$ cat config.mk
export PLATFORM = asap7
export DESIGN_NAME = multicycle_controller
export DESIGN_NICKNAME = d
export VERILOG_FILES = /design/src/rtl/mcu_pkg.sv /design/src/rtl/multicycle_ctrl_decode.sv /design/src/rtl/multicycle_controller.sv
export SDC_FILE = /design/constraint.sdc
export NUM_CORES = 1
export LEC_CHECK = 0
export BUFFER_PORTS_ARGS = -buffer_cell BUFx2_ASAP7_75t_R
export CORE_ASPECT_RATIO = 0.9
export CORE_UTILIZATION = 43
export CORNER = TC
export DETAILED_ROUTE_END_ITERATION = 6
export PLACE_DENSITY = 0.79
export RECOVER_POWER = 25
export SLEW_MARGIN = 20
export SYNTH_ARGS = -nofsm -noshare
export SYNTH_HDL_FRONTEND = slang
export SYNTH_SLANG_ARGS = --single-unit
$ cat constraint.sdc
# times in ps, capacitances in fF
create_clock -name clk -period 180 [get_ports clk]
set_input_delay 9 -clock clk [delete_from_list [all_inputs] [get_ports clk]]
set_output_delay 9 -clock clk [all_outputs]
set_load 1 [all_outputs]
$ cat src/rtl/mcu_pkg.sv
// Shared encodings for the multi-cycle MIPS controller.
// MULTICYCLE_JUMP_EN enables decoding of J; without it J is illegal.
package mcu_pkg;

  localparam int unsigned STATE_W  = 4;
  localparam int unsigned OPCODE_W = 6;

  typedef enum logic [STATE_W-1:0] {
    RST_S    = 4'd0,
    FETCH    = 4'd1,
    DECODE   = 4'd2,
    MEM_ADDR = 4'd3,
    MEM_RD   = 4'd4,
    WB_MEM   = 4'd5,
    MEM_WR   = 4'd6,
    EXEC_R   = 4'd7,
    WB_R     = 4'd8,
    EXEC_I   = 4'd9,
    WB_I     = 4'd10,
    BRANCH   = 4'd11,
    JUMP     = 4'd12,
    HALT     = 4'd13
  } state_t;

  localparam logic [OPCODE_W-1:0] OP_R    = 6'b000000;
  localparam logic [OPCODE_W-1:0] OP_LW   = 6'b100011;
  localparam logic [OPCODE_W-1:0] OP_SW   = 6'b101011;
  localparam logic [OPCODE_W-1:0] OP_BEQ  = 6'b000100;
  localparam logic [OPCODE_W-1:0] OP_ADDI = 6'b001000;
  localparam logic [OPCODE_W-1:0] OP_J    = 6'b000010;

  typedef enum logic [2:0] {
    ALU_ADD   = 3'b000,
    ALU_SUB   = 3'b001,
    ALU_FUNCT = 3'b010
  } aluOp_t;

  typedef enum logic [1:0] {
    SRCB_RT     = 2'b00,
    SRCB_FOUR   = 2'b01,
    SRCB_IMM    = 2'b10,
    SRCB_IMMSH2 = 2'b11
  } aluSrcB_t;

  typedef enum logic [1:0] {
    PCSRC_ALU    = 2'b00,
    PCSRC_ALUOUT = 2'b01,
    PCSRC_JUMP   = 2'b10
  } pcSource_t;

  typedef struct packed {
    logic      pcWrite;
    logic      pcWriteCond;
    logic      iord;
    logic      memRead;
    logic      memWrite;
    logic      irWrite;
    logic      regDst;
    logic      memToReg;
    logic      regWrite;
    logic      aluSrcA;
    aluSrcB_t  aluSrcB;
    aluOp_t    aluOp;
    pcSource_t pcSource;
    logic      halted;
  } ctrl_t;

  // Successor of DECODE for a given opcode.
  function automatic state_t decodeTarget(input logic [OPCODE_W-1:0] op);
    case (op)
      OP_R:         return EXEC_R;
      OP_LW, OP_SW: return MEM_ADDR;
      OP_ADDI:      return EXEC_I;
      OP_BEQ:       return BRANCH;
`ifdef MULTICYCLE_JUMP_EN
      OP_J:         return JUMP;
`endif
      default:      return HALT;
    endcase
  endfunction

endpackage

$ cat src/rtl/multicycle_ctrl_decode.sv
// Combinational state -> control-vector decode (Moore outputs).
// JUMP strobes exist only with MULTICYCLE_JUMP_EN.
module multicycle_ctrl_decode
  import mcu_pkg::*;
(
  input  state_t state,
  output ctrl_t  ctrl
);

  always_comb begin
    ctrl.pcWrite     = 1'b0;
    ctrl.pcWriteCond = 1'b0;
    ctrl.iord        = 1'b0;
    ctrl.memRead     = 1'b0;
    ctrl.memWrite    = 1'b0;
    ctrl.irWrite     = 1'b0;
    ctrl.regDst      = 1'b0;
    ctrl.memToReg    = 1'b0;
    ctrl.regWrite    = 1'b0;
    ctrl.aluSrcA     = 1'b0;
    ctrl.aluSrcB     = SRCB_RT;
    ctrl.aluOp       = ALU_ADD;
    ctrl.pcSource    = PCSRC_ALU;
    ctrl.halted      = 1'b0;
    case (state)
      // pcWrite/irWrite are further qualified by mem_ready at the top level
      FETCH: begin
        ctrl.memRead = 1'b1;
        ctrl.aluSrcB = SRCB_FOUR;
        ctrl.irWrite = 1'b1;
        ctrl.pcWrite = 1'b1;
      end
      DECODE:   ctrl.aluSrcB = SRCB_IMMSH2;
      MEM_ADDR: begin
        ctrl.aluSrcA = 1'b1;
        ctrl.aluSrcB = SRCB_IMM;
      end
      MEM_RD: begin
        ctrl.iord    = 1'b1;
        ctrl.memRead = 1'b1;
      end
      WB_MEM: begin
        ctrl.memToReg = 1'b1;
        ctrl.regWrite = 1'b1;
      end
      MEM_WR: begin
        ctrl.iord     = 1'b1;
        ctrl.memWrite = 1'b1;
      end
      EXEC_R: begin
        ctrl.aluSrcA = 1'b1;
        ctrl.aluOp   = ALU_FUNCT;
      end
      WB_R: begin
        ctrl.regDst   = 1'b1;
        ctrl.regWrite = 1'b1;
      end
      EXEC_I: begin
        ctrl.aluSrcA = 1'b1;
        ctrl.aluSrcB = SRCB_IMM;
      end
      WB_I: ctrl.regWrite = 1'b1;
      BRANCH: begin
        ctrl.aluSrcA     = 1'b1;
        ctrl.aluOp       = ALU_SUB;
        ctrl.pcWriteCond = 1'b1;
        ctrl.pcSource    = PCSRC_ALUOUT;
      end
`ifdef MULTICYCLE_JUMP_EN
      JUMP: begin
        ctrl.pcWrite  = 1'b1;
        ctrl.pcSource = PCSRC_JUMP;
      end
`endif
      HALT:    ctrl.halted = 1'b1;
      default: ;
    endcase
  end

endmodule

$ cat src/rtl/multicycle_controller.sv
// Multi-cycle MIPS sequencer: state register, next-state logic, FETCH handshake.
// MULTICYCLE_JUMP_EN adds the J instruction and JUMP state.
module multicycle_controller
  import mcu_pkg::*;
(
  input  logic       clk,
  input  logic       rst,
  input  logic [5:0] OpCode,
  input  logic       mem_ready,
  output logic       pc_write,
  output logic       pc_write_cond,
  output logic       iord,
  output logic       mem_read,
  output logic       mem_write,
  output logic       ir_write,
  output logic       reg_dst,
  output logic       mem_to_reg,
  output logic       reg_write,
  output logic       alu_src_a,
  output logic [1:0] alu_src_b,
  output logic [2:0] alu_op,
  output logic [1:0] pc_source,
  output logic       halted,
  output logic [3:0] state
);

  state_t stateReg;
  ctrl_t  ctrl;
  logic   inFetch;
  logic   fetchDone;

  always_ff @(posedge clk) begin
    if (rst) begin
      stateReg <= RST_S;
    end else begin
      case (stateReg)
        RST_S:    stateReg <= FETCH;
        FETCH:    stateReg <= mem_ready ? DECODE : FETCH;
        DECODE:   stateReg <= decodeTarget(OpCode);
        MEM_ADDR: stateReg <= (OpCode == OP_LW) ? MEM_RD :
                              (OpCode == OP_SW) ? MEM_WR : HALT;
        MEM_RD:   stateReg <= mem_ready ? WB_MEM : MEM_RD;
        WB_MEM:   stateReg <= FETCH;
        MEM_WR:   stateReg <= mem_ready ? FETCH : MEM_WR;
        EXEC_R:   stateReg <= WB_R;
        WB_R:     stateReg <= FETCH;
        EXEC_I:   stateReg <= WB_I;
        WB_I:     stateReg <= FETCH;
        BRANCH:   stateReg <= FETCH;
        JUMP:     stateReg <= FETCH;
        HALT:     stateReg <= HALT;
        default:  stateReg <= RST_S;
      endcase
    end
  end

  multicycle_ctrl_decode uDecode (
    .state (stateReg),
    .ctrl  (ctrl)
  );

  // IR and PC load only on the cycle the fetch read actually completes.
  assign inFetch   = (stateReg == FETCH);
  assign fetchDone = mem_ready && !rst;

  assign pc_write      = inFetch ? (ctrl.pcWrite && fetchDone) : ctrl.pcWrite;
  assign ir_write      = ctrl.irWrite && fetchDone;
  assign pc_write_cond = ctrl.pcWriteCond;
  assign iord          = ctrl.iord;
  assign mem_read      = ctrl.memRead;
  assign mem_write     = ctrl.memWrite;
  assign reg_dst       = ctrl.regDst;
  assign mem_to_reg    = ctrl.memToReg;
  assign reg_write     = ctrl.regWrite;
  assign alu_src_a     = ctrl.aluSrcA;
  assign alu_src_b     = ctrl.aluSrcB;
  assign alu_op        = ctrl.aluOp;
  assign pc_source     = ctrl.pcSource;
  assign halted        = ctrl.halted;
  assign state         = stateReg;

endmodule
# ---- Word level (Yosys, flattened, before mapping)
# Index checks and enable logic that the tools add are counted.
dict set report totals {
  ff_bits 4
  output_inout_bits 22
  input_bits 9
  word_cells 51
}
dict set report op_classes {
  muxes 21
  eq_ne 17
  reduce_logical 12
}
# cell n
set ops {}
lappend ops {{$pmux 4 s9} 1}
lappend ops {{$eq 4x4->1 const B} 6}
lappend ops {{$eq 4x3->1 const B} 4}
lappend ops {{$pmux 4 s4} 1}
lappend ops {{$mux 1} 13}
lappend ops {{$eq 6x6->1 const B} 2}
lappend ops {{$eq 4x2->1 const B} 2}
lappend ops {{$mux 4} 2}
lappend ops {{$reduce_or 2->1} 4}
lappend ops {{$eq 6x3->1 const B} 1}
lappend ops {{$eq 6x4->1 const B} 1}
lappend ops {{$logic_not 6->1} 1}
lappend ops {{$pmux 2 s3} 1}
lappend ops {{$reduce_or 6->1} 1}
lappend ops {{$eq 4x1->1 const B} 1}
lappend ops {{$logic_not 4->1} 1}
lappend ops {{$pmux 2 s2} 1}
lappend ops {{$reduce_or 4->1} 1}
lappend ops {{$mux 3} 1}
lappend ops {{$reduce_or 3->1} 1}
lappend ops {{$logic_and 1x1->1} 2}
lappend ops {{$mux 2} 1}
lappend ops {{$logic_not 1->1} 1}

# ---- Longest topological paths before layout
# Gate-level depths: netlist (run 1).
dict set report depth {
  depth_word 4
  depth_mapped 5
  ltp_nobuf 4
}

# ---- Modules after synthesis
# Synthesis (run 1) repeated with hierarchy kept, for this count alone.
dict set report unflattened {
  hier_cells 92
  area_unflattened_um2 9.433
}
# module n_inst cells_each area_per_inst_um2
set by_module_without_submodules {}
lappend by_module_without_submodules {multicycle_controller 1 58 6.430}
lappend by_module_without_submodules {multicycle_ctrl_decode 1 34 3.003}

# ---- Worst setup path after synthesis (run 1)
# OpenSTA, ideal clock, no wires.
dict set report synth_path {
  path_kind {reg-to-reg}
  from {register stateReg[0], in the netlist state[0]}
  to {register stateReg[1], in the netlist state[1]}
  path_stages_with_launch 5
  setup_slack_ps -17.8
  n_path_buf 0
  setup_time_ps 17.7
  arrival_ps 180.1
  path_cell_list {DFFHQNx1 -> OR2x2 -> AND4x1 -> AO21x1 -> OA21x2}
}
dict set report synth_via {
  elab_chain_cells 3
  elab_cells_between_ends 16
}
# item line_no
set synth_lines {}
lappend synth_lines {{start: declaration} multicycle_controller.sv:27} ;# state_t stateReg;
lappend synth_lines {{start signal: assignment} multicycle_controller.sv:38} ;# FETCH: stateReg <= mem_ready ? DECODE : FETCH;
lappend synth_lines {{start signal: assignment} multicycle_controller.sv:39} ;# DECODE: stateReg <= decodeTarget(OpCode);
lappend synth_lines {{start signal: assignment} multicycle_controller.sv:40} ;# MEM_ADDR: stateReg <= (OpCode == OP_LW) ? MEM_RD :
lappend synth_lines {{$eq 4x4->1 (tied with other cells)} multicycle_controller.sv:36} ;# case (stateReg)
lappend synth_lines {{$reduce_or 6->1 (no line)} --}
lappend synth_lines {{$pmux 4 s9 (*)} multicycle_controller.sv:36}
# Every way passes the cells marked *; elsewhere a longest branch is shown, timed or not.
# A chain may end at the register's enable or synchronous reset.

# ---- Final worst setup path (run 1)
dict set report layout_path {
  from {register stateReg[0], in the netlist state[0]}
  to {output port alu_src_b[0]}
}
dict set report layout_via {
  elab_chain_cells 3
  elab_cells_between_ends 6
}
# item line_no
set layout_lines {}
lappend layout_lines {{$eq 4x2->1 or $eq 4x4->1 (tied branches)} multicycle_ctrl_decode.sv:25} ;# case (state)
lappend layout_lines {{$reduce_or 2->1 (no line)} --}
lappend layout_lines {{$pmux 2 s3 (*)} multicycle_ctrl_decode.sv:25}
lappend layout_lines {{end: declaration} multicycle_controller.sv:20} ;# output logic [1:0] alu_src_b,
# Marks and branches as above.

==> results.md, run 1 <==
| Result | Value | Unit |
|:---|:---|:---|
| Status | complete, but fails checks | - |
| Violations in the final reports | setup timing | - |
| Per-cell via count in the routed design | 5.94 | - |
| Number of inserted diodes | 0 | - |
| WHS Endpoint | state[2]$_SDFF_PP0_ | - |
| Starting DRT DRC Count | 3 | - |
| Slowest stage cell, crit path | DFFHQNx2_ASAP7_75t_R | - |
| DP HPWL | 183 | um |
| Clk Latency, worst-skew pair | 36 | ps |
| Share of cells above drive strength 1 | 71.4 | % |
| Clock Skew | 3.11 | ps |
| Hold/Removal Path Class | input port to flop | - |
| Class of the most critical setup path | flop to primary output | - |
| Number of core rows | 15 | - |
| Endpoint required time on the critical path | 171 | ps |
| Sequence of cells on the critical path | BUFx6f -> BUFx6f -> XOR2x2 -> AND3x1 -> BUFx3 | - |
| Most common cell after layout, fill and taps aside | BUFx3_ASAP7_75t_R | - |
| Setup Viol. Count Final | 22 | - |
| Synthesis-to-layout area growth | 87.7 | % |
| LEAKAGE | 21.0 | nW |
| Worst hold start | rst | - |
| Max-slew headroom | 89.3 | % |
| Sequential standard cell area | 1.20 | um^2 |
| Max H-tree Level | 1 | - |
| Type of element launching the critical path | flop | - |
| Clock Root Buffer | BUFx2_ASAP7_75t_R | - |
| Height of the chip | 6.26 | um |
| Global-route total usage across every layer | 8.97 | % |
| Clk slew on worst S/H paths | 13 | ps |
| R2r setup slk | -29 | ps |
| # port buffers | 28 | - |
| Number of filler cells placed in the layout | 91 | - |
| Count of different cell masters after synthesis | 33 | - |
| Detailed-route wire length | 305 | um |
| Final std cells w/o fill | 170 | - |
| Worst-margin pin slew | 34.2 | ps |
| Worst-case vdd ir drop | 0.00340 | V |
| Areal power density over the cells | 11000 | mW/mm^2 |
| CP Launch Point | state[0]$_SDFF_PP0_ | - |
| CP peak stage delay | 61 | ps |
| Cell with the most instances on the worst path | BUFx6f_ASAP7_75t_R | - |
| Number of top-level pins | 31 | - |
| Cell family with most CP delay | buffers and inverters | - |
| Final worst path period need | 224 | ps |
| Setup TNS | -673 | ps |
| CTS buffer count | 3 | - |
| Final net count | 150 | - |
| Initial core utilization | 45.6 | % |
| Unrepaired setup endpoints after global routing | true | - |
| Count of nets left with antenna violations after detail routing | 0 | - |
| Number of placed instances with taps included | 148 | - |
| Warning count from the yosys run | 1 | - |
| Endpoint kind of the worst setup timing path | primary output | - |
| Final hold viol count | 0 | - |
| End of the worst register-to-register path | state[1]$_SDFF_PP0_ | - |
| Die boundary width | 6.73 | um |
| WP buf/inv | 3 | - |
| Clock net sink count | 4 | - |
| Pre-CTS setup slack | -19.1 | ps |
| Post-route fraction of the period consumed by the critical path | 125 | % |
| Flip-flop count of the largest register, all copies and words added | 4 | - |
| Count of maximum capacitance violations | 0 | - |
| 1st-pass router iterations | 2 | - |
| Wire length per cell after detailed routing | 1.79 | um |
| WHS Path Cells | 3 | - |
| Largest net degree at the start of global routing | 8 | - |
| Worst Reg-to-Reg Cells | 6 | - |
| Area of the multi-input gates | 6.58 | um^2 |
| Placeable core region | 19.0 | um^2 |
| Startpoint of the lowest-slack register-to-register path | state[1]$_SDFF_PP0_ | - |
| Number of slew-limit violations in the final report | 0 | - |
| Sequential share of the synthesized area | 13.4 | % |
| Routability-driven placement congestion ratio | 0.514 | - |
| Fin Hold WS | 8.61 | ps |
| Synthesized area per cell | 0.110 | um^2 |
| Total gr overflow | 0 | - |
| Wire length of the first global-routing pass | 458 | um |
| Syn Std Cell Area | 8.68 | um^2 |
| Total number of vias | 1010 | - |
| Quantity of hold-fixing buffers added after cts | 0 | - |
| Overall die area | 42.2 | um^2 |
| Clock buffer depth | 2 | - |
| Critical path arrival | 215 | ps |
| Commonest cells after routing, fill and taps aside | BUFx3_ASAP7_75t_R, BUFx2_ASAP7_75t_R, BUFx6f_ASAP7_75t_R | - |
| Maximum fanout encountered on the critical timing path | 5 | - |
| Drc violations | 0 | - |
| Clock tree from TritonCTS | built | - |
| Max Fclk | 4460 | MHz |
| Post-Syn Instances | 79 | - |
| Worst setup margin | -44.3 | ps |
| Flop and latch count out of synthesis | 4 | - |
| Via count of the first global-routing pass | 957 | - |
==> where the power goes <==
group	internal (mW)	switching, mW
Sequential	0.0299	0.00175
Clock	0.0222	0.0125
Combinational	0.0681	0.0449
==> tightest hold or removal path, stage by stage <==
cell and delay [ps]:
BUFx2_ASAP7_75t_R 18, AOI21x1_ASAP7_75t_R 13, OA21x2_ASAP7_75t_R 19
==> logic make-up (layout without fill, tap and decap cells) <==
group	Yosys count	count (layout)	share of synthesized area (%)
and+or+nand+nor	33	33	37.5
AOI/OAI and AO/OA	18	18	23.5
buffers and inverters	18	78	15.6
xor gates and xnor gates	5	5	9.41
DFF	4	4	13.4
other	1	2	0.504
==> cells in the mapped netlist <==
cell type             number  area [um^2]
BUFx3_ASAP7_75t_R          3        0.262
NAND2x2_ASAP7_75t_R        1        0.146
INVx2_ASAP7_75t_R          1       0.0583
OAI21x1_ASAP7_75t_R        1        0.117
NAND2x1_ASAP7_75t_R        2        0.175
AND3x1_ASAP7_75t_R         7        0.612
AOI211x1_ASAP7_75t_R       1        0.175
XOR2x1_ASAP7_75t_R         1        0.175
AO32x1_ASAP7_75t_R         2        0.233
AOI21x1_ASAP7_75t_R        2        0.233
INVx4_ASAP7_75t_R          1       0.0875
OAI22x1_ASAP7_75t_R        2        0.292
XOR2x2_ASAP7_75t_R         2        0.321
AND5x1_ASAP7_75t_R         2        0.233
AND3x4_ASAP7_75t_R         1        0.204
OR4x1_ASAP7_75t_R          2        0.204
AND2x2_ASAP7_75t_R         5        0.437
BUFx4f_ASAP7_75t_R         1        0.117
BUFx2_ASAP7_75t_R          5        0.365
DFFHQNx1_ASAP7_75t_R       4         1.17
XNOR2x2_ASAP7_75t_R        2        0.321
AND4x1_ASAP7_75t_R         3        0.306
OA21x2_ASAP7_75t_R         4        0.408
TIELOx1_ASAP7_75t_R        1       0.0437
NOR2x1_ASAP7_75t_R         4        0.350
OR2x2_ASAP7_75t_R          3        0.262
BUFx6f_ASAP7_75t_R         1        0.146
OR3x1_ASAP7_75t_R          2        0.175
AND2x4_ASAP7_75t_R         1        0.146
INVx1_ASAP7_75t_R          4        0.175
AO21x1_ASAP7_75t_R         4        0.350
OA211x2_ASAP7_75t_R        2        0.233
INVx3_ASAP7_75t_R          2        0.146
==> metal layers <==
| metal | wire, um | track usage [%] |
|---|---|---|
| M2 | 102 | 19.8 |
| M3 | 152 | 19.0 |
| M4 | 30 | 1.98 |
| M5 | 20 | 2.54 |
| M6 | 0 | 0 |
| M7 | 0 | 0 |
==> worst max-delay path by stage <==
stage               slack (ps)  cells after the start                  end
floorplan                   -7                      4  state[2]$_SDFF_PP0_
global placement           -15                      5  state[1]$_SDFF_PP0_
global route               -48                      5         alu_src_b[0]
CTS                        -41                      5             mem_read
finish                     -44                      5         alu_src_b[0]
detailed placement         -19                      4  state[3]$_SDFF_PP0_
==> metrics by stage <==
stage,power (mW),util (%),cell area [um^2]
2_1_floorplan,0.0830,-,8.82
3_3_place_gp,0.111,66.4,12.6
3_5_place_dp,0.112,66.4,12.6
4_1_cts,0.169,82.3,15.7
5_1_grt,0.184,85.6,16.3
6_report,0.179,85.6,16.3
==> cell type report <==
cell class / count / share of cell area, %
Clock buffer: 4 / 1.79
Inverter: 8 / 3.13
Multi-Input combinational cell: 56 / 40.4
Sequential cell: 4 / 7.34
Tap cell: 30 / 5.37
Tie cell: 2 / 0.537
Timing Repair Buffer: 66 / 41.5
==> repair_timing <==
action | CTS | global route
endpoints found under the setup margin | 22 | 24
pin swaps | 12 | 6
setup buffers | 13 | 5
gates resized for setup | 40 | 4
Note: power is estimated with default switching activity, not from simulation.
==> run 2: changes to the inputs <==
--- a/config.mk
+++ b/config.mk
@@ -7,10 +7,10 @@
 export LEC_CHECK = 0
 export BUFFER_PORTS_ARGS = -buffer_cell BUFx2_ASAP7_75t_R
 export CORE_ASPECT_RATIO = 0.9
-export CORE_UTILIZATION = 43
+export CORE_UTILIZATION = 47
 export CORNER = TC
 export DETAILED_ROUTE_END_ITERATION = 6
-export PLACE_DENSITY = 0.79
+export PLACE_DENSITY = 0.82
 export RECOVER_POWER = 25
 export SLEW_MARGIN = 20
 export SYNTH_ARGS = -nofsm -noshare
==> constraint.sdc (replaced) <==
# times in ps, capacitances in fF
create_clock -name clk -period 219 [get_ports clk]
set_input_delay 10.95 -clock clk [delete_from_list [all_inputs] [get_ports clk]]
set_output_delay 10.95 -clock clk [all_outputs]
set_load 1 [all_outputs]
==> results.md, run 2 (synthesized netlist as in run 1, its figures left out) <==
| Result | Value | Unit | Delta |
|:---|:---|:---|:---|
| Total gr overflow | 0 | - | unchanged |
| Number of filler cells placed in the layout | 89 | - | was 91 |
| Fin Hold WS | 9.11 | ps | was 8.61 ps |
| Sequential standard cell area | 1.18 | um^2 | was 1.20 um^2 |
| Routability-driven placement congestion ratio | 0.499 | - | was 0.514 |
| Overall die area | 39.7 | um^2 | was 42.2 um^2 |
| Max H-tree Level | 1 | - | unchanged |
| Total design power | 0.114 | mW | was 0.179 mW |
| Die boundary width | 6.53 | um | was 6.73 um |
| Per-cell via count in the routed design | 5.65 | - | was 5.94 |
| LEAKAGE | 13.7 | nW | was 21.0 nW |
| Worst setup margin | -2.76 | ps | was -44.3 ps |
| Flip-flop count of the largest register, all copies and words added | 4 | - | unchanged |
| DP HPWL | 161 | um | was 183 um |
| Drc violations | 0 | - | unchanged |
| Number of top-level pins | 31 | - | unchanged |
| Final std cells w/o fill | 146 | - | was 170 |
| Number of inserted diodes | 0 | - | unchanged |
| Areal power density over the cells | 8930 | mW/mm^2 | was 11000 mW/mm^2 |
| Proportion of total power due to net switching | 34.2 | % | was 33.0% |
| Clk slew on worst S/H paths | 9 | ps | was 13 ps |
| Synthesis-to-layout area growth | 46.6 | % | was 87.7% |
| Number of slew-limit violations in the final report | 0 | - | unchanged |
| Global-route total usage across every layer | 7.23 | % | was 8.97% |
| Startpoint of the lowest-slack register-to-register path | state[0]$_SDFF_PP0_ | - | was state[1]$_SDFF_PP0_ |
| Wire length of the first global-routing pass | 364 | um | was 458 um |
| Detailed-route wire length | 222 | um | was 305 um |
| Unrepaired setup endpoints after global routing | true | - | unchanged |
| Worst-case vdd ir drop | 0.00230 | V | was 0.00340 V |
| Clock buffer depth | 2 | - | unchanged |
| Final std cell area, no fill | 12.7 | um^2 | was 16.3 um^2 |
| Area of the multi-input gates | 6.11 | um^2 | was 6.58 um^2 |
| Clock Skew | 1.25 | ps | was 3.11 ps |
| Initial core utilization | 51.2 | % | was 45.6% |
| Class of the most critical setup path | flop to primary output | - | unchanged |
| Worst Reg-to-Reg Cells | 7 | - | was 6 |
| P_sw | 0.0388 | mW | was 0.0591 mW |
| Timing endpoint of the critical path | alu_src_b[0] | - | unchanged |
| Max-slew headroom | 82.5 | % | was 89.3% |
| Worst-margin pin slew | 56.0 | ps | was 34.2 ps |
| Type of element launching the critical path | flop | - | unchanged |
| End of the worst register-to-register path | state[2]$_SDFF_PP0_ | - | was state[1]$_SDFF_PP0_ |
| Via count of the first global-routing pass | 859 | - | was 957 |
| Most common cell after layout, fill and taps aside | BUFx2_ASAP7_75t_R | - | was BUFx3_ASAP7_75t_R |
| Largest net degree at the start of global routing | 12 | - | was 8 |
| Placeable core region | 16.9 | um^2 | was 19.0 um^2 |
| Max Fclk | 4510 | MHz |  |
| Wire length per cell after detailed routing | 1.52 | um | was 1.79 um |
| Number of placed instances with taps included | 133 | - | was 148 |
| Post-route fraction of the period consumed by the critical path | 101 | % |  |
| Instance area at placement | 11.4 | um^2 | was 12.6 um^2 |
| Commonest cells after routing, fill and taps aside | BUFx2_ASAP7_75t_R, BUFx3_ASAP7_75t_R, AND3x1_ASAP7_75t_R | - | was BUFx3_ASAP7_75t_R, BUFx2_ASAP7_75t_R, BUFx6f_ASAP7_75t_R |
| Endpoint kind of the worst setup timing path | primary output | - | unchanged |
| Status | complete, but fails checks | - | unchanged |
| 1st-pass router iterations | 3 | - | was 2 |
| Count of maximum capacitance violations | 0 | - | unchanged |
| Height of the chip | 6.08 | um | was 6.26 um |
| CTS buffer count | 3 | - | unchanged |
| Clock Root Buffer | BUFx2_ASAP7_75t_R | - | unchanged |
| Cell internal power dissipation | 0.0747 | mW | was 0.120 mW |
| # port buffers | 28 | - | unchanged |
| Setup Viol. Count Final | 2 | - | was 22 |
| Starting DRT DRC Count | 22 | - | was 3 |
| CP Launch Point | state[1]$_SDFF_PP0_ | - | was state[0]$_SDFF_PP0_ |
| Number of core rows | 14 | - | was 15 |
| Violations in the final reports | setup timing | - | unchanged |
| Portion of total power attributed to sequential cells | 23.1 | % | was 17.7% |
| Clk Latency, worst-skew pair | 34 | ps | was 36 ps |
| Pre-CTS setup slack | 20.0 | ps | was -19.1 ps |
| Count of nets left with antenna violations after detail routing | 0 | - | unchanged |
| Clock tree from TritonCTS | built | - | unchanged |
| Clock net sink count | 4 | - | unchanged |
| Share of cells above drive strength 1 | 62.7 | % | was 71.4% |
| Critical path arrival | 211 | ps | was 215 ps |
| Final net count | 129 | - | was 150 |
| Clock power frac | 19.4 | % | was 19.3% |
| Hold/Removal Path Class | input port to flop | - | unchanged |
| Final hold viol count | 0 | - | unchanged |
| Proportion of power drawn by combinational gates | 57.5 | % | was 63.0% |
| R2r setup slk | 5 | ps | was -29 ps |
| Endpoint required time on the critical path | 208 | ps | was 171 ps |
| Maximum fanout encountered on the critical timing path | 5 | - | unchanged |
| Final worst path period need | 222 | ps |  |
| Total number of vias | 825 | - | was 1010 |
-- run 2: worst min-delay path by stage --
stage / from / endpoint / cells past startpoint
finish: rst / state[2]$_SDFF_PP0_ / 3
global route: rst / state[2]$_SDFF_PP0_ / 3
CTS: rst / state[2]$_SDFF_PP0_ / 3
detailed placement: rst / state[3]$_SDFF_PP0_ / 3
global placement: rst / state[3]$_SDFF_PP0_ / 3
floorplan: rst / state[1]$_SDFF_PP0_ / 2
-- run 2: final cells by class --
| cell class | instances | area share (%) |
|---|---|---|
| clock buffers | 3 | 1.72 |
| inverters | 8 | 3.67 |
| multi-input cells | 56 | 48.1 |
| flip-flops and latches | 4 | 9.29 |
| well taps | 28 | 6.42 |
| tie cells | 2 | 0.688 |
| repair buffers | 45 | 30.2 |
-- run 2: repair_timing --
item / in CTS / in global routing
setup buffers: 10 / 0
resized for setup: 2 / 3
pin swaps: 0 / 3
hold buffers: 0 / 0
setup endpoints to repair: 6 / 5
gates cloned: 0 / 0
-- run 2: metrics by stage --
stage	util (%)	TNS, ps
2_1_floorplan	-	0
3_3_place_gp	67.4	0
3_5_place_dp	67.4	0
4_1_cts	74.4	-2.27
5_1_grt	75.0	-17.5
6_report	75.0	-2.92
-- run 2: power groups by stage --
stage | combinational, mW | clock [mW] | sequential (mW)
detailed placement | 0.0554 | 0 | 0.0269
finish | 0.0652 | 0.0221 | 0.0262
global placement | 0.0550 | 0 | 0.0269
global route | 0.0681 | 0.0235 | 0.0263
floorplan | 0.0396 | 0 | 0.0277
CTS | 0.0640 | 0.0221 | 0.0261
-- run 2: layer usage --
metal / share of wire, % / GRT usage, % / wire [um]
M5: 5.9 / 3.08 / 13
M7: 0 / 0 / 0
M4: 9.5 / 1.59 / 21
M2: 35 / 13.8 / 77
M6: 0 / 0 / 0
M3: 50 / 16.4 / 110
-- run 2: critical path, cell delays in order, from the launching register on --
cell	delay (ps)
DFFHQNx1_ASAP7_75t_R	69
BUFx3_ASAP7_75t_R	33
XOR2x2_ASAP7_75t_R	33
AND3x1_ASAP7_75t_R	23
BUFx3_ASAP7_75t_R	17
==> run 3: changes to the inputs <==
--- a/config.mk
+++ b/config.mk
@@ -6,12 +6,12 @@
 export NUM_CORES = 1
 export LEC_CHECK = 0
 export BUFFER_PORTS_ARGS = -buffer_cell BUFx2_ASAP7_75t_R
-export CORE_ASPECT_RATIO = 0.9
-export CORE_UTILIZATION = 47
+export CORE_UTILIZATION = 51
 export CORNER = TC
 export DETAILED_ROUTE_END_ITERATION = 6
-export PLACE_DENSITY = 0.82
+export PLACE_DENSITY = 0.87
 export RECOVER_POWER = 25
+export SETUP_SLACK_MARGIN = 10.0
 export SLEW_MARGIN = 20
 export SYNTH_ARGS = -nofsm -noshare
 export SYNTH_HDL_FRONTEND = slang
==> constraint.sdc (replaced) <==
# times in ps, capacitances in fF
create_clock -name clk -period 260 [get_ports clk]
set_input_delay 13 -clock clk [delete_from_list [all_inputs] [get_ports clk]]
set_output_delay 13 -clock clk [all_outputs]
set_load 1 [all_outputs]
==> results.md, run 3 (synthesized netlist as in run 1, its figures left out) <==
| Result | Value | Unit | Delta |
|:---|:---|:---|:---|
| Status | completed | - | was complete, but fails checks |
| Commonest cells after routing, fill and taps aside | BUFx2_ASAP7_75t_R, AND3x1_ASAP7_75t_R, INVx1_ASAP7_75t_R, AND2x2_ASAP7_75t_R | - | was BUFx2_ASAP7_75t_R, BUFx3_ASAP7_75t_R, AND3x1_ASAP7_75t_R |
| CP peak stage delay | 78 | ps | was 69 ps |
| Most common cell after layout, fill and taps aside | BUFx2_ASAP7_75t_R | - | unchanged |
| Max Fclk | 4090 | MHz |  |
| Areal power density over the cells | 7670 | mW/mm^2 | was 8930 mW/mm^2 |
| Post-route fraction of the period consumed by the critical path | 94.0 | % |  |
| M2 Wirelength | 60 | um | was 77 um |
| Sequence of cells on the critical path | BUFx3 -> XOR2x2 -> AND3x1 -> BUFx2 | - | was BUFx3 -> XOR2x2 -> AND3x1 -> BUFx3 |
| Worst-case vdd ir drop | 0.00193 | V | was 0.00230 V |
| Die boundary width | 6.12 | um | was 6.53 um |
| Number of placed instances with taps included | 130 | - | was 133 |
| Worst-margin pin slew | 73.9 | ps | was 56.0 ps |
| DP HPWL | 159 | um | was 161 um |
| M3 WL | 95 | um | was 110 um |
| Wire length of the first global-routing pass | 324 | um | was 364 um |
| # port buffers | 28 | - | unchanged |
| Final net count | 117 | - | was 129 |
| 1st-pass router iterations | 2 | - | was 3 |
| Max-slew headroom | 76.9 | % | was 82.5% |
| Instance area at placement | 11.0 | um^2 | was 11.4 um^2 |
| Starting DRT DRC Count | 16 | - | was 22 |
| Final std cell area, no fill | 11.3 | um^2 | was 12.7 um^2 |
| Maximum fanout encountered on the critical timing path | 8 | - | was 5 |
| Setup TNS | 0 | ps | was -2.92 ps |
| Total design power | 0.0863 | mW | was 0.114 mW |
| Setup Viol. Count Final | 0 | - | was 2 |
| Global-route total usage across every layer | 7.06 | % | was 7.23% |
| Clock Root Buffer | BUFx2_ASAP7_75t_R | - | unchanged |
| Amount of wire on M4 after detailed routing | 33 | um | was 21 um |
| Largest net degree at the start of global routing | 17 | - | was 12 |
| Initial core utilization | 56.7 | % | was 51.2% |
| Per-cell via count in the routed design | 6.04 | - | was 5.65 |
| Class of the most critical setup path | flop to primary output | - | unchanged |
| Number of core rows | 14 | - | unchanged |
| Type of element launching the critical path | flop | - | unchanged |
| Height of the chip | 6.12 | um | was 6.08 um |
| Number of top-level pins | 31 | - | unchanged |
| Wire length per cell after detailed routing | 1.49 | um | was 1.52 um |
| Endpoint required time on the critical path | 247 | ps | was 208 ps |
| Max H-tree Level | 1 | - | unchanged |
| Final worst path period need | 244 | ps |  |
| Placeable core region | 15.3 | um^2 | was 16.9 um^2 |
| Number of inserted diodes | 0 | - | unchanged |
| Hold/Removal Path Class | input port to flop | - | unchanged |
| Critical path arrival | 231 | ps | was 211 ps |
| Total number of vias | 809 | - | was 825 |
| Detailed-route wire length | 199 | um | was 222 um |
| Clock tree from TritonCTS | built | - | unchanged |
| Routability-driven placement congestion ratio | 0.505 | - | was 0.499 |
| Slowest stage cell, crit path | DFFHQNx1_ASAP7_75t_R | - | unchanged |
| Unrepaired setup endpoints after global routing | false | - | was true |
| Count of maximum capacitance violations | 0 | - | unchanged |
| Number of slew-limit violations in the final report | 0 | - | unchanged |
| Final hold viol count | 0 | - | unchanged |
| Overall die area | 37.5 | um^2 | was 39.7 um^2 |
| Via count of the first global-routing pass | 790 | - | was 859 |
| Count of nets left with antenna violations after detail routing | 0 | - | unchanged |
| Synthesis-to-layout area growth | 29.7 | % | was 46.6% |
| Total gr overflow | 0 | - | unchanged |
| Final std cells w/o fill | 134 | - | was 146 |
| Drc violations | 0 | - | unchanged |
| Clk Latency, worst-skew pair | 36 | ps | was 34 ps |
| Share of cells above drive strength 1 | 56.6 | % | was 62.7% |
| Flip-flop count of the largest register, all copies and words added | 4 | - | unchanged |
| R2r setup slk | 48 | ps | was 5 ps |
| Clock Skew | 2.10 | ps | was 1.25 ps |
| Endpoint kind of the worst setup timing path | primary output | - | unchanged |
| CTS buffer count | 3 | - | unchanged |
| Clock net sink count | 4 | - | unchanged |
| Clock buffer depth | 2 | - | unchanged |
| LEAKAGE | 10.8 | nW | was 13.7 nW |
| Clk slew on worst S/H paths | 11 | ps | was 9 ps |
==> run 3: changes by cell type in the layout (fill, tap and decap cells not counted), sizes merged <==
| cell | before | now |
|---|---|---|
| BUF | 48 | 36 |
==> run 3: repair_timing <==
action                     CTS  global route
gates resized for setup      1             1
setup endpoints to repair    3             2
hold buffers                 0             0
gates cloned                 0             0
setup buffers                0             1
==> run 3: report_power, final <==
part,internal (mW),leakage (nW),switching [mW]
registers,0.0207,0.946,0.00247
clock network,0.0116,0.205,0.00790
logic,0.0230,9.66,0.0207
total,0.0553,10.8,0.0310
==> run 3: through the flow <==
step | hold WS, ps | util, % | worst slack (ps)
after detailed placement | 49.7 | 72.1 | 43.2
after CTS | 11.0 | 73.6 | 11.7
after global placement | 49.4 | 72.1 | 45.6
after floorplan | 25.5 | - | 61.4
after global routing | 11.4 | 73.5 | 8.32
final | 12.1 | 73.5 | 15.5
==> run 3: worst paths after layout <==
path,cells past startpoint,end,start
worst max-delay path,4,mem_read,state[2]$_SDFF_PP0_
worst min-delay path,3,state[2]$_SDFF_PP0_,rst
worst max register to register,5,state[2]$_SDFF_PP0_,state[3]$_SDFF_PP0_
worst min register to register,3,state[1]$_SDFF_PP0_,state[1]$_SDFF_PP0_
==> run 3: final cells by class <==
type / instances / area (um^2)
tap: 28 / 0.816
inverter: 8 / 0.437
multi-input combinational: 56 / 6.05
fill: 102 / 4.05
sequential: 4 / 1.18
tie: 2 / 0.0875
clock buffer: 3 / 0.219
timing repair buffer: 33 / 2.46
==> run 3: worst max-delay path: cells and delay by family (launching register included) <==
kind          cells  cell delay (ps)
xor+xnor          1               35
buf+inv           2               59
simple gates      1               23
flops             1               78
==> run 3: layer usage <==
| layer | vias up | share of wire, % | track usage [%] |
|---|---|---|---|
| M7 | - | 0 | 0 |
| M6 | 0 | 0 | 0 |
| M5 | 0 | 5.0 | 4.25 |
| M4 | 17 | 17 | 3.31 |
| M3 | 67 | 48 | 14.2 |
| M2 | 403 | 30 | 13.0 |
| M1 | 322 | - | - |
